[config.mk]
export PLATFORM = asap7
export DESIGN_NAME = chunk_register
export DESIGN_NICKNAME = d
export VERILOG_FILES = /design/src/rtl/chunk_register.sv
export SDC_FILE = /design/constraint.sdc
export NUM_CORES = 1
export LEC_CHECK = 0
export ABC_AREA = 1
export BUFFER_PORTS_ARGS = -buffer_cell BUFx2_ASAP7_75t_R
export CAP_MARGIN = 10
export CORE_MARGIN = 2.5
export CORE_UTILIZATION = 45
export CORNER = BC
export CTS_CLUSTER_DIAMETER = 8
export DETAILED_ROUTE_END_ITERATION = 12
export GPL_TIMING_DRIVEN = 0
export PLACE_DENSITY = 0.77
export REMOVE_ABC_BUFFERS = 1
export SLEW_MARGIN = 20
export SYNTH_ARGS = -nofsm -noshare
export SYNTH_HDL_FRONTEND = slang
export SYNTH_SLANG_ARGS = --single-unit
[constraint.sdc]
# times in ps, capacitances in fF
create_clock -name clock -period 220 [get_ports clock]
set_input_delay 44 -clock clock [delete_from_list [all_inputs] [get_ports clock]]
set_output_delay 44 -clock clock [all_outputs]
set_load 1 [all_outputs]
[src/rtl/chunk_register.sv]
// Chunk-addressable word register: direct per-lane loads plus an atomic MSB-first sequential fill.
// Optional registered even-parity output is enabled by defining CHUNK_REGISTER_PARITY_EN.
module chunk_register #(
  parameter int CHUNK_W    = 8,
  parameter int NUM_CHUNKS = 4
) (
  input  logic                          clock,
  input  logic                          reset,
  input  logic [CHUNK_W-1:0]            chunk_in,
  input  logic [NUM_CHUNKS-1:0]         lane_load,
  input  logic                          seq_start,
  input  logic                          chunk_valid,
  output logic                          chunk_ready,
  input  logic                          abort,
  output logic [CHUNK_W*NUM_CHUNKS-1:0] value_out,
  output logic                          busy,
  output logic                          done
`ifdef CHUNK_REGISTER_PARITY_EN
  ,
  output logic                          parity_out
`endif
);

  localparam int W     = CHUNK_W * NUM_CHUNKS;
  localparam int PTR_W = $clog2(NUM_CHUNKS);
  localparam logic [PTR_W-1:0] LAST_LANE = PTR_W'(NUM_CHUNKS - 1);

  typedef enum logic [1:0] {
    IDLE,
    FILL,
    COMMIT
  } state_t;

  state_t           state;
  state_t           nextState;
  logic [PTR_W-1:0] ptr;
  logic [PTR_W-1:0] nextPtr;
  logic [W-1:0]     staging;
  logic [W-1:0]     nextStaging;
  logic [W-1:0]     nextValue;
  logic             nextDone;
  logic [PTR_W-1:0] topLane;

  assign chunk_ready = (state == FILL) && !abort;
  assign busy        = (state != IDLE);

  // Highest-indexed set strobe wins when several lanes are requested together.
  always_comb begin
    topLane = '0;
    for (int i = 0; i < NUM_CHUNKS; i++) begin
      if (lane_load[i]) topLane = PTR_W'(i);
    end
  end

  always_comb begin
    nextState   = state;
    nextPtr     = ptr;
    nextStaging = staging;
    nextValue   = value_out;
    nextDone    = 1'b0;
    case (state)
      IDLE: begin
        if (|lane_load) begin
          nextValue[int'(topLane)*CHUNK_W +: CHUNK_W] = chunk_in;
        end else if (seq_start) begin
          nextState   = FILL;
          nextPtr     = LAST_LANE;
          nextStaging = '0;
        end
      end
      FILL: begin
        if (abort) begin
          nextState   = IDLE;
          nextPtr     = LAST_LANE;
          nextStaging = '0;
        end else if (chunk_valid) begin
          nextStaging[int'(ptr)*CHUNK_W +: CHUNK_W] = chunk_in;
          if (ptr == '0) nextState = COMMIT;
          else           nextPtr   = ptr - PTR_W'(1);
        end
      end
      COMMIT: begin
        // value_out only ever changes here during a fill, so readers never see a partial word.
        nextValue = staging;
        nextDone  = 1'b1;
        nextState = IDLE;
        nextPtr   = LAST_LANE;
      end
      default: begin
        nextState = IDLE;
        nextPtr   = LAST_LANE;
      end
    endcase
  end

  always_ff @(posedge clock) begin
    if (reset) begin
      state     <= IDLE;
      ptr       <= LAST_LANE;
      staging   <= '0;
      value_out <= '0;
      done      <= 1'b0;
    end else begin
      state     <= nextState;
      ptr       <= nextPtr;
      staging   <= nextStaging;
      value_out <= nextValue;
      done      <= nextDone;
    end
  end

`ifdef CHUNK_REGISTER_PARITY_EN
  always_ff @(posedge clock) begin
    if (reset) parity_out <= 1'b0;
    else       parity_out <= ^nextValue;
  end
`endif

endmodule

==> results of run 1 <==
cell families (layout without fill, tap and decap cells):
group,after synthesis,in the layout,synth area share
AOI/OAI and AO/OA,159,159,0.322
buffers and inverters,107,168,0.102
and+or+nand+nor,122,124,0.210
DFF,69,69,0.366
synthesized netlist by cell type:
| cell type | number |
|---|---|
| OAI22x1_ASAP7_75t_R | 4 |
| NOR3x2_ASAP7_75t_R | 1 |
| AND4x1_ASAP7_75t_R | 1 |
| AND3x1_ASAP7_75t_R | 8 |
| NAND2x1_ASAP7_75t_R | 72 |
| DFFHQNx1_ASAP7_75t_R | 69 |
| NAND2x2_ASAP7_75t_R | 3 |
| BUFx3_ASAP7_75t_R | 3 |
| AO21x1_ASAP7_75t_R | 29 |
| NAND3x1_ASAP7_75t_R | 2 |
| OAI21x1_ASAP7_75t_R | 42 |
| NOR2x2_ASAP7_75t_R | 6 |
| AND2x2_ASAP7_75t_R | 12 |
| AOI22x1_ASAP7_75t_R | 7 |
| BUFx2_ASAP7_75t_R | 18 |
| BUFx6f_ASAP7_75t_R | 2 |
| AOI21x1_ASAP7_75t_R | 56 |
| INVx2_ASAP7_75t_R | 4 |
| OA21x2_ASAP7_75t_R | 21 |
| INVx1_ASAP7_75t_R | 80 |
| NOR2x1_ASAP7_75t_R | 17 |
area by class of cell:
type	instances	share of cell area
multi-input cells	283	0.468
flip-flops and latches	69	0.317
repair buffers	69	0.0932
inverters	84	0.0591
well taps	80	0.0367
clock buffers	15	0.0259
per-stage QoR:
| step | std cells | cell area, sq um |
|---|---|---|
| 2_1_floorplan | 434 | 53.1 |
| 3_3_place_gp | 565 | 59.2 |
| 3_5_place_dp | 565 | 59.2 |
| 4_1_cts | 598 | 63.0 |
| 5_1_grt | 600 | 63.6 |
| 6_report | 600 | 63.6 |
routing by layer:
layer,GRT usage,up-vias,routed length (um)
M4,0.0246,36,143
M7,0,-,0
M1,-,1567,-
M3,0.102,236,541
M5,0.0192,0,44
M6,0,0,0
M2,0.128,2059,471
worst max-delay path, delay by kind of cell (launching register included):
kind                   cells  cell delay (ps)
AO/OA/AOI/OAI              2               38
buffers and inverters      1               23
flip-flops                 1               53
AND/OR/NAND/NOR            2               80
power by group:
part           total [uW]  internal [uW]  leakage, uW  switching (uW)
Combinational         143           57.8       0.0277            84.8
Clock                 334            172      0.00126             162
Sequential            489            485       0.0113            3.87
Total                 966            715       0.0403             251
repair_timing:
action	CTS	global route
setup endpoints to repair	70	0
setup buffers	16	0
gates resized for setup	9	0
final timing paths:
kind / endpoint / cells after the start / from / slack [ps]
worst max-delay path: value_out[11] / 5 / state[0] / 8
worst min-delay path: value_out[4] / 5 / chunk_in[4] / 29
worst max register to register: value_out[11] / 5 / state[0] / 8
worst min register to register: value_out[2] / 3 / value_out[2] / 43
registers in the layout, indices dropped and copies added (netlist names):
signal,count
staging,32
state,2
value_out,32
done,1
ptr,2
==> results list, run 1 <==
- The flow ran to the end, and the final reports show no timing, DRC or antenna violations.
- Area taken by flip-flops and latches: 20.1 sq um
* Yosys top cell by area: DFFHQNx1_ASAP7_75t_R
- Across every metal layer, demand over resource in global routing totals 0.0560.
- At the pin with the least slew margin, the transition time is 132 ps.
- Layout Skew: approximately 2.5 ps
- Post-detailed-routing wire length: around 1200 um
- Design Power: about 970 uW
* Total I/O pin count: 52
* Max-slew violation count: 0
- Share of layout cells above drive strength 1: 0.267
- A synthesized cell averages 0.120 sq um.
- Entering global routing, the biggest net connects 58 pins.
* Highest cell delay on the worst timing path: roughly 53 ps
- Tightest Hold Check Type: input pin to flop
- After synthesis, the cell types taking the most area are DFFHQNx1_ASAP7_75t_R, AOI21x1_ASAP7_75t_R, NAND2x1_ASAP7_75t_R.
- The die is 16.1 um tall.
- Critical Path RT: about 250 ps
* Cell area after synthesis: 55.0 sq um
* Maxcap violations: 0
- Number of synthesis warnings: 1
- Setup TNS: 0 ps
- Peak VDD IR: 5.87 mV
- Dividing the final minimum period by the clock period gives 0.966.
- Worst setup timing slack at the placement stage: -179 ps
- Port buffering added 51 buffers.
- Area fraction of the dominant cell type after synthesis: 0.366
* Worst-case hold slack: 28.9 ps
- Setup violations remaining at the end of the flow were counted as 0.
- 1st-iter DRT viols: 39
- After global routing the overflow that remains totals 0.
* Number of antenna-violating nets in the routed design: 0
* Cell with the biggest individual delay on the critical path: DFFHQNx2_ASAP7_75t_R
- For this run, the detailed router's first-pass iteration total came to 4.
- The critical path goes through BUFx3 -> AND3x1 -> NOR2x1 -> OA21x2 -> AOI21x1.
- Final-report hold violation count: 0
- Number of nets in the layout: 533
- Leaving out fill and tap cells, the most frequent cell in the layout is INVx1_ASAP7_75t_R.
* Count of vias placed by the detailed router: between 3000 and 4000
- Shortest clock period the worst path allows after layout: 212 ps
* Number of standard-cell rows in the floorplan: 40
* CTS Hold Buffers Added: 0
- Global placement routability congestion: 0.554
* Drt drc: 0
- In this run the standard cell core region covers roughly 120 sq um.
- Gate Count Post-Synth: about 460
- After clock tree synthesis, the clock-pin slew on the worst setup and hold paths is 16 ps.
* Clock tree from TritonCTS: built
* WL per Instance: 2.00 um
- Ant diodes: 0
- Flops & latches, synth: 69
- Worst skew pair latency: 46 ps
- Headroom to the max-slew limit came out at 0.589.
* Most frequent cells in the layout: INVx1_ASAP7_75t_R, NAND2x1_ASAP7_75t_R, DFFHQNx1_ASAP7_75t_R
- Synth-to-layout area growth: 15.7%
* First-pass GRT wire length: 1850 um
- Critical setup path kind: flop to flop
* Data arrival time of the critical path: 246 ps
* CTS max path bufs: 2
- # fillers: 608
- Number of sinks handled by clock tree synthesis: 69
- RSZ-0062 raised after global routing: false
- Max Clock Freq: 4710 MHz
* Overall die area: ~260 sq um
- End-of-flow core utilization: 0.535
- The wire-length estimate of the detail-placed layout is 820 um.
- Root Buffer Master: BUFx4_ASAP7_75t_R
- Of all nets on the critical path, the largest fanout is 13.
- The initial utilization of the core area, before any placement, comes to 0.462.
* Reported leakage power: 0.0403 uW
- CTS built an H-tree with a depth of 3.
- Vias in the first global route: 3533
* Via count normalized by instance count: around 6.5
* Post-route worst setup slack: 7.52 ps
- The number of clock buffers added by TritonCTS is 9.
- Crit path capture type: flop
- In the final layout, the multi-input gates occupy 29.8 sq um.
- Sequential share of the synthesized area: 0.366
- The synthesized netlist contains 21 unique library cells.
- Ratio of total power to cell area: 15200 nW/um^2
- Die width: 16.1 um
- STA classifies the critical path startpoint as a flop.
Note: power is estimated with default switching activity, not from simulation.
==> inputs of run 2 (changes only) <==
--- a/config.mk
+++ b/config.mk
@@ -5,7 +5,6 @@
 export SDC_FILE = /design/constraint.sdc
 export NUM_CORES = 1
 export LEC_CHECK = 0
-export ABC_AREA = 1
 export BUFFER_PORTS_ARGS = -buffer_cell BUFx2_ASAP7_75t_R
 export CAP_MARGIN = 10
 export CORE_MARGIN = 2.5
@@ -15,7 +14,6 @@
 export DETAILED_ROUTE_END_ITERATION = 12
 export GPL_TIMING_DRIVEN = 0
 export PLACE_DENSITY = 0.77
-export REMOVE_ABC_BUFFERS = 1
 export SLEW_MARGIN = 20
 export SYNTH_ARGS = -nofsm -noshare
 export SYNTH_HDL_FRONTEND = slang
==> run 2 against run 1 <==
- total power increased by 5.9%
- synthesized cell count decreased by 19%
- sequential power about the same
- worst setup slack improved by 4.1 ps
- critical path type is now flop to primary output
- critical endpoint is now busy
==> results list, run 2 <==
- Peak VDD IR: 6.11 mV (+4.2%)
* Most common cell after layout, fill and taps aside: INVx1_ASAP7_75t_R
- Pin count of the biggest net entering global routing: 20 (-66%)
- The count of final max-slew check failures came to 0 (unchanged).
- Data arrival time of the critical path: 164 ps (-82 ps)
- Count of vias placed by the detailed router: 3548 (-9.0%)
* Critical path launch point type: flop
- Gate Count Post-Synth: 372 (-19%)
- Synth-to-layout area growth: 14.9%
- Critical path endpoint: busy
- Avg Synthesized Cell Area: 0.132 sq um (+9.6%)
* Number of synthesis warnings: 1 (unchanged)
- The required arrival time at the worst endpoint came to 176 ps (-78 ps).
* Post-detailed-routing wire length: 1080 um (-10%)
- The fraction of registers with async set/reset was 0 (unchanged).
- Yosys top cell by area: DFFHQNx1_ASAP7_75t_R
* Number of iterations in the first detailed-routing pass: 4 (unchanged)
* Cell types with the highest counts after synthesis: INVx1_ASAP7_75t_R, DFFHQNx1_ASAP7_75t_R, OAI22x1_ASAP7_75t_R, BUFx2_ASAP7_75t_R, OA21x2_ASAP7_75t_R
* Worst skew pair latency: 47 ps (about the same)
- The global placer's final weighted congestion is 0.562 (+1.4%).
- The number of core rows came to 37 (-7.5%).
- Floorplan Core Area: 104 sq um (-13%)
- Final-report setup violation count: 0 (unchanged)
* Number of nets in the layout: 439 (-18%)
- The all-layer global routing usage is 0.0542 (-0.00179).
- The power density over cell area is 18100 nW/um^2 (+20%).
* CTS Hold Buffers Added: 0 (unchanged)
- Sequential share of the synthesized area: 0.410 (+0.0443)
* Drt drc: 0 (unchanged)
* Overall die area: 238 sq um (-7.5%)
- The total leakage power was 0.0332 uW (-18%).
* Setup slack of the worst register-to-register path: 36 ps (+28 ps)
* HPWL after detailed placement: 851 um (+3.7%)
- Transition at the pin with the smallest max-transition slack: 78.5 ps (-53.1 ps)
* Clock tree from TritonCTS: built
- The routed via count divided by cell count came to 7.08 (+9.0%).
- Final critical-path share of the clock period: 0.947 (-0.0187)
- The number of diodes added for antenna fixing is 0 (unchanged).
* Syn_nets: between 300 and 400
- Number of sinks handled by clock tree synthesis: 69 (unchanged)
- The M4 wire length is 108 um (-24%).
- Slew Limit Headroom: 0.755 (+0.166)
- WL per Instance: 2.15 um (+7.7%)
- The violation count after the first detailed-routing iteration came to 105 (+170%).
- M2 layer wirelength in the final routing: 397 um (-16%)
* Critical setup path kind: flop to primary output
* Top Registers: staging: 32 flops, value_out: 32 flops
- Cell area after synthesis: 49.1 sq um (-11%)
* Cell types with the largest area share after synthesis: DFFHQNx1_ASAP7_75t_R, OAI22x1_ASAP7_75t_R, INVx1_ASAP7_75t_R
- The final period demand of the worst path was 208 ps (-4.11 ps).
- The setup total negative slack was 0 ps (unchanged).
- The CTS clock-pin slew for the worst setup and hold paths came to 27 ps (+11 ps).
- For this design, the slowest cell found on the critical path is DFFHQNx1_ASAP7_75t_R.
- The worst setup path is captured at a primary output.
- In this run the critical register-to-register path is launched from state[0].
* Worst setup startpoint: state[0]
- The count of buffers from port buffering is 42 (-18%).
- Design Power: 1020 uW (+5.9%)
- RSZ-0062 raised after global routing: false
- The final standard cell utilization of the core was 0.544 (+0.00913).
- The number of cells on the worst reg-to-reg path was 6 (+1).
* Maximum fanout along the worst path: 19 (+6)
- Share of layout cells above drive strength 1: 0.340 (+0.0723)
- Global-route congestion overflow total: 0 (unchanged)
- Dominant cell by count in the synthesized netlist: INVx1_ASAP7_75t_R
* Root Buffer Master: BUFx2_ASAP7_75t_R
- Count of different cell masters after synthesis: 30 (+43%)
* Result of the run: finished, final reports clean
- The final number of hold-violating endpoints was 0 (unchanged).
- The x dimension of the die was 15.4 um (-3.8%).
* Maxcap violations: 0 (unchanged)
- Vias in the first global route: 3338 (-5.5%)
* Synth Flop Type: DFFHQNx1_ASAP7_75t_R
- The deepest level of the CTS H-tree was 3 (unchanged).
- The TritonCTS buffer count was 9 (unchanged).
* Max Clock Freq: 4800 MHz (+2.0%)
- The post-route worst hold slack came to 17.4 ps (-11.4 ps).
- The largest stage delay on the critical path is 41 ps (-12 ps).
* Area fraction of the dominant cell type after synthesis: 0.410 (+0.0443)
* Cell breakdown of the critical path: BUFx6f -> BUFx3 -> NAND2x1 -> BUFx2
- The effective utilization at floorplan came to 0.474 (+0.0114).
* Worst R2R End: staging[5]
- The flop and latch count out of synthesis came to 69 (unchanged).
- The number of buffers on the longest clock path came to 2 (unchanged).
* First-pass GRT wire length: 1670 um (-9.7%)
- Die H: 15.4 um (-3.8%)
- The number of ports placed on the die boundary was 52 (unchanged).
- Layout Skew: 4.12 ps (+1.64 ps)
* Most frequent cells in the layout: INVx1_ASAP7_75t_R, BUFx2_ASAP7_75t_R, DFFHQNx1_ASAP7_75t_R
- The M3 routed wirelength came to 502 um (-7.2%).
- The post-route antenna net violation count was 0 (unchanged).
* Tightest Hold Check Type: input pin to flop
-- run 2: cell families after synthesis --
group | Yosys count | synth area share
AOI/OAI and AO/OA | 123 | 0.322
buffers and inverters | 117 | 0.137
DFF | 69 | 0.410
and+or+nand+nor | 63 | 0.132
-- run 2: power by group --
group          internal (uW)  leakage (uW)  switching [uW]  total, uW
Sequential               482        0.0113            5.06        487
Clock                    244       0.00189             179        423
Combinational           48.4        0.0200            64.0        112
-- run 2: repair_timing --
action,4_1_cts,5_1_grt
setup buffers,0,0
gates resized for setup,1,3
setup endpoints to repair,2,2
-- run 2: through the flow --
step	instances	worst slack [ps]	area [sq um]
5_1_grt	501	4.48	56.4
4_1_cts	502	0.426	56.4
3_3_place_gp	488	28.7	54.3
3_5_place_dp	488	28.5	54.3
2_1_floorplan	372	49.8	49.1
6_report	501	11.6	56.4
-- run 2: worst max-delay path: cells and delay by family, from the launching register on --
family | cells | cell delay (ps)
buffers and inverters | 3 | 59
flip-flops | 1 | 41
AND/OR/NAND/NOR | 1 | 13
-- run 2: area by class of cell --
class,count,area (sq um)
Buffer,32,2.92
Clock buffer,14,2.03
Clock inverter,2,0.175
Fill cell,541,47.2
Inverter,82,3.65
Multi-Input combinational cell,186,22.2
Sequential cell,69,20.1
Tap cell,74,2.16
Timing Repair Buffer,42,3.06
-- run 2: worst min-delay path by stage --
stage | startpoint | end | slack (ps) | cells after the start
CTS | chunk_in[2] | staging[26] | 16 | 3
detailed placement | staging[30] | staging[30] | 35 | 1
finish | chunk_in[0] | staging[24] | 17 | 3
floorplan | staging[26] | staging[26] | 34 | 1
global route | chunk_in[0] | staging[24] | 16 | 3
global placement | staging[27] | staging[27] | 35 | 1
-- run 2: routing by layer --
| layer | up-vias | track usage | share of wire |
|---|---|---|---|
| M2 | 1881 | 0.118 | 0.37 |
| M7 | - | 0 | 0 |
| M3 | 233 | 0.103 | 0.47 |
| M6 | 0 | 0 | 0 |
| M1 | 1387 | - | - |
| M4 | 47 | 0.0167 | 0.10 |
| M5 | 0 | 0.0275 | 0.065 |
==> inputs of run 3 (changes only) <==
--- a/config.mk
+++ b/config.mk
@@ -7,13 +7,15 @@
 export LEC_CHECK = 0
 export BUFFER_PORTS_ARGS = -buffer_cell BUFx2_ASAP7_75t_R
 export CAP_MARGIN = 10
+export CELL_PAD_IN_SITES_DETAIL_PLACEMENT = 2
+export CELL_PAD_IN_SITES_GLOBAL_PLACEMENT = 2
 export CORE_MARGIN = 2.5
-export CORE_UTILIZATION = 45
+export CORE_UTILIZATION = 38
 export CORNER = BC
 export CTS_CLUSTER_DIAMETER = 8
 export DETAILED_ROUTE_END_ITERATION = 12
 export GPL_TIMING_DRIVEN = 0
-export PLACE_DENSITY = 0.77
+export PLACE_DENSITY = 0.92
 export SLEW_MARGIN = 20
 export SYNTH_ARGS = -nofsm -noshare
 export SYNTH_HDL_FRONTEND = slang
==> run 3 against run 2 <==
- flip-flop and latch count unchanged
- non-clock buffer count unchanged
- final cell count increased by 1.6%
- critical path type unchanged
- final area about the same
- largest cell class unchanged
- worst hold slack improved by 2.2 ps
- sequential power about the same
- critical path depth unchanged
- highest routed layer is now M6
- die area increased by 12%
- register-to-register slack improved by 3 ps
==> results list, run 3 (synthesis results as in run 2) <==
* Setup TNS: 0 ps (unchanged)
- The all-layer global routing usage is 0.0561 (+0.00192).
* Drt drc: 0 (unchanged)
- The effective utilization at floorplan is 0.393 (-0.0810).
- The signal on the critical path passes through BUFx6f -> BUFx3 -> NAND2x1 -> BUFx2.
- Post-route worst setup slack: 10.7 ps (-0.889 ps)
* M2 layer wirelength in the final routing: 477 um (+20%)
- Slew Limit Headroom: 0.753 (-0.00126)
- The maximum number of pins on one net before global-route repair is 20 (unchanged).
- M3 WL: 595 um (+19%)
- The half-perimeter wire length after placement was 955 um (+12%).
- The worst IR drop on VDD was 6.82 mV (+12%).
* Clock transition at the registers of the reported paths: 18 ps (-9 ps)
- Global-route congestion overflow total: 0 (unchanged)
* Critical path launch point type: flop
- The first-pass iteration count of the detailed router came to 4 (unchanged).
- The number of buffers on the longest clock path came to 2 (unchanged).
* Maximum fanout along the worst path: 19 (unchanged)
- The portion of the clock cycle consumed by the worst path in the final layout came to 0.951 (+0.00404).
- The worst setup path is captured at a primary output.
- The routed wire length is 1230 um (+14%).
- The deepest level of the CTS H-tree came to 3 (unchanged).
- Synth-to-layout area growth: 14.8% (about the same)
* Clock tree from TritonCTS: built
* Number of standard-cell rows in the floorplan: 41 (+11%)
- Die width: 16.4 um (+6.0%)
- Transition at the pin with the smallest max-transition slack: 78.9 ps (+0.404 ps)
- Placed Instances: 496 (+1.6%)
- The global placer's final weighted congestion came to 0.554 (-1.4%).
* Vias in the first global route: 3575 (+7.1%)
- The number of cells on the worst reg-to-reg path was 6 (unchanged).
- Port Buf Inserts: 42 (unchanged)
- Reported leakage power: 0.0329 uW (-0.88%)
- The number of nets at the end of the flow is 439 (unchanged).
- The startpoint identified for the worst register-to-register timing path is state[0].
* Worst R2R End: staging[2]
* Tightest Hold Check Type: input pin to flop
- Via count normalized by instance count: 7.17 (+1.2%)
* Root Buffer Master: BUFx4_ASAP7_75t_R
- The arrival time of the worst setup path is 165 ps (about the same).
* Shortest clock period the worst path allows after layout: 209 ps (+0.889 ps)
- The largest stage delay on the critical path came to 39 ps (-2 ps).
* RSZ-0062 raised after global routing: false
* Top Registers: staging: 32 flops, value_out: 32 flops
- The setup path with the least slack is of type flop to primary output.
- Overall die area: 268 sq um (+12%)
* First-pass GRT wire length: 1890 um (+13%)
* Number of antenna-violating nets in the routed design: 0 (unchanged)
- The non-filler instance count after layout was 509 (+1.6%).
- HP Start: chunk_in[0]
- Critical Path RT: 176 ps (about the same)
* # fillers: 800 (+48%)
* Setup slack of the worst register-to-register path: 38 ps (+3 ps)
* Layout Skew: 3.78 ps (-0.341 ps)
* Ratio of total power to cell area: 17500 nW/um^2 (-3.5%)
- The M4 wire length came to 107 um (-0.93%).
* Worst skew pair latency: 48 ps (about the same)
- The maximum clock frequency is 4780 MHz (-0.42%).
* Worst-case hold slack: 19.6 ps (+2.16 ps)
- The path with the worst hold slack has its endpoint at staging[24].
* Most common cell after layout, fill and taps aside: INVx1_ASAP7_75t_R
- The number of clock sinks is 69 (unchanged).
- Most frequent cells in the layout: INVx1_ASAP7_75t_R, DFFHQNx1_ASAP7_75t_R, BUFx2_ASAP7_75t_R
* Final-report setup violation count: 0 (unchanged)
* Floorplan Core Area: 125 sq um (+21%)
- Worst setup timing slack at the placement stage: 25.0 ps (-3.44 ps)
- Worst Hold Depth: 3 (unchanged)
- Cell with the biggest individual delay on the critical path: DFFHQNx1_ASAP7_75t_R
- The total of max-cap violations was 0 (unchanged).
- The TritonCTS buffer count came to 9 (unchanged).
- Max-slew violation count: 0 (unchanged)
- The run finished with clean final reports.
* Count of vias placed by the detailed router: 3647 (+2.8%)
- WL per Instance: 2.42 um (+12%)
- The total setup buffers inserted after CTS was 0 (unchanged).
* Die H: 16.4 um (+6.0%)
- The violation count after the first detailed-routing iteration is 100 (-4.8%).
* Final-report hold violation count: 0 (unchanged)
* Ant diodes: 0 (unchanged)
* Share of layout cells above drive strength 1: 0.340 (unchanged)
- Total I/O pin count: 52 (unchanged)
## run 3: worst max path at each step
stage	endpoint	slack [ps]	depth (start not counted)	from
floorplan	chunk_ready	50	3	state[1]
global placement	chunk_ready	25	4	state[1]
detailed placement	chunk_ready	25	4	state[1]
CTS	busy	1	4	state[0]
global route	busy	3	4	state[0]
finish	busy	11	4	state[0]
## run 3: what timing repair did
item	4_1_cts	5_1_grt
gates cloned	0	0
endpoints found under the hold margin	0	0
setup endpoints to repair	2	2
resized for setup	2	2
hold buffers	0	0
## run 3: area by class of cell
class	instances	area [sq um]	area share
multi-input combinational	186	22.2	0.395
sequential	69	20.1	0.357
inverter	82	3.65	0.0647
timing repair buffer	42	3.06	0.0543
buffer	32	2.92	0.0518
tap	82	2.39	0.0424
clock buffer	14	1.81	0.0321
clock inverter	2	0.146	0.00259
## run 3: critical path, delay by kind of cell, from the launching register on
kind                   cells  cell delay [ps]
buffers and inverters      3               60
DFF                        1               39
and+or+nand+nor            1               14
## run 3: per-stage QoR
step | total power [uW] | cell area [sq um] | util
after global placement | 619 | 54.5 | 0.436
final | 986 | 56.3 | 0.451
after floorplan | 591 | 49.1 | -
after global routing | 1010 | 56.3 | 0.451
after detailed placement | 621 | 54.5 | 0.436
after CTS | 992 | 56.4 | 0.451
## run 3: layer usage
metal	GRT usage	part of all wire
M2	0.121	0.39
M6	0	0.0016
M4	0.0206	0.087
M3	0.111	0.48
M5	0.0202	0.038
M7	0	0
## run 3: where the power goes
part	leakage, uW	total (uW)	internal, uW	switching (uW)
combinational	0.0200	114	48.4	65.5
sequential	0.0113	489	484	5.13
clock	0.00160	383	210	173
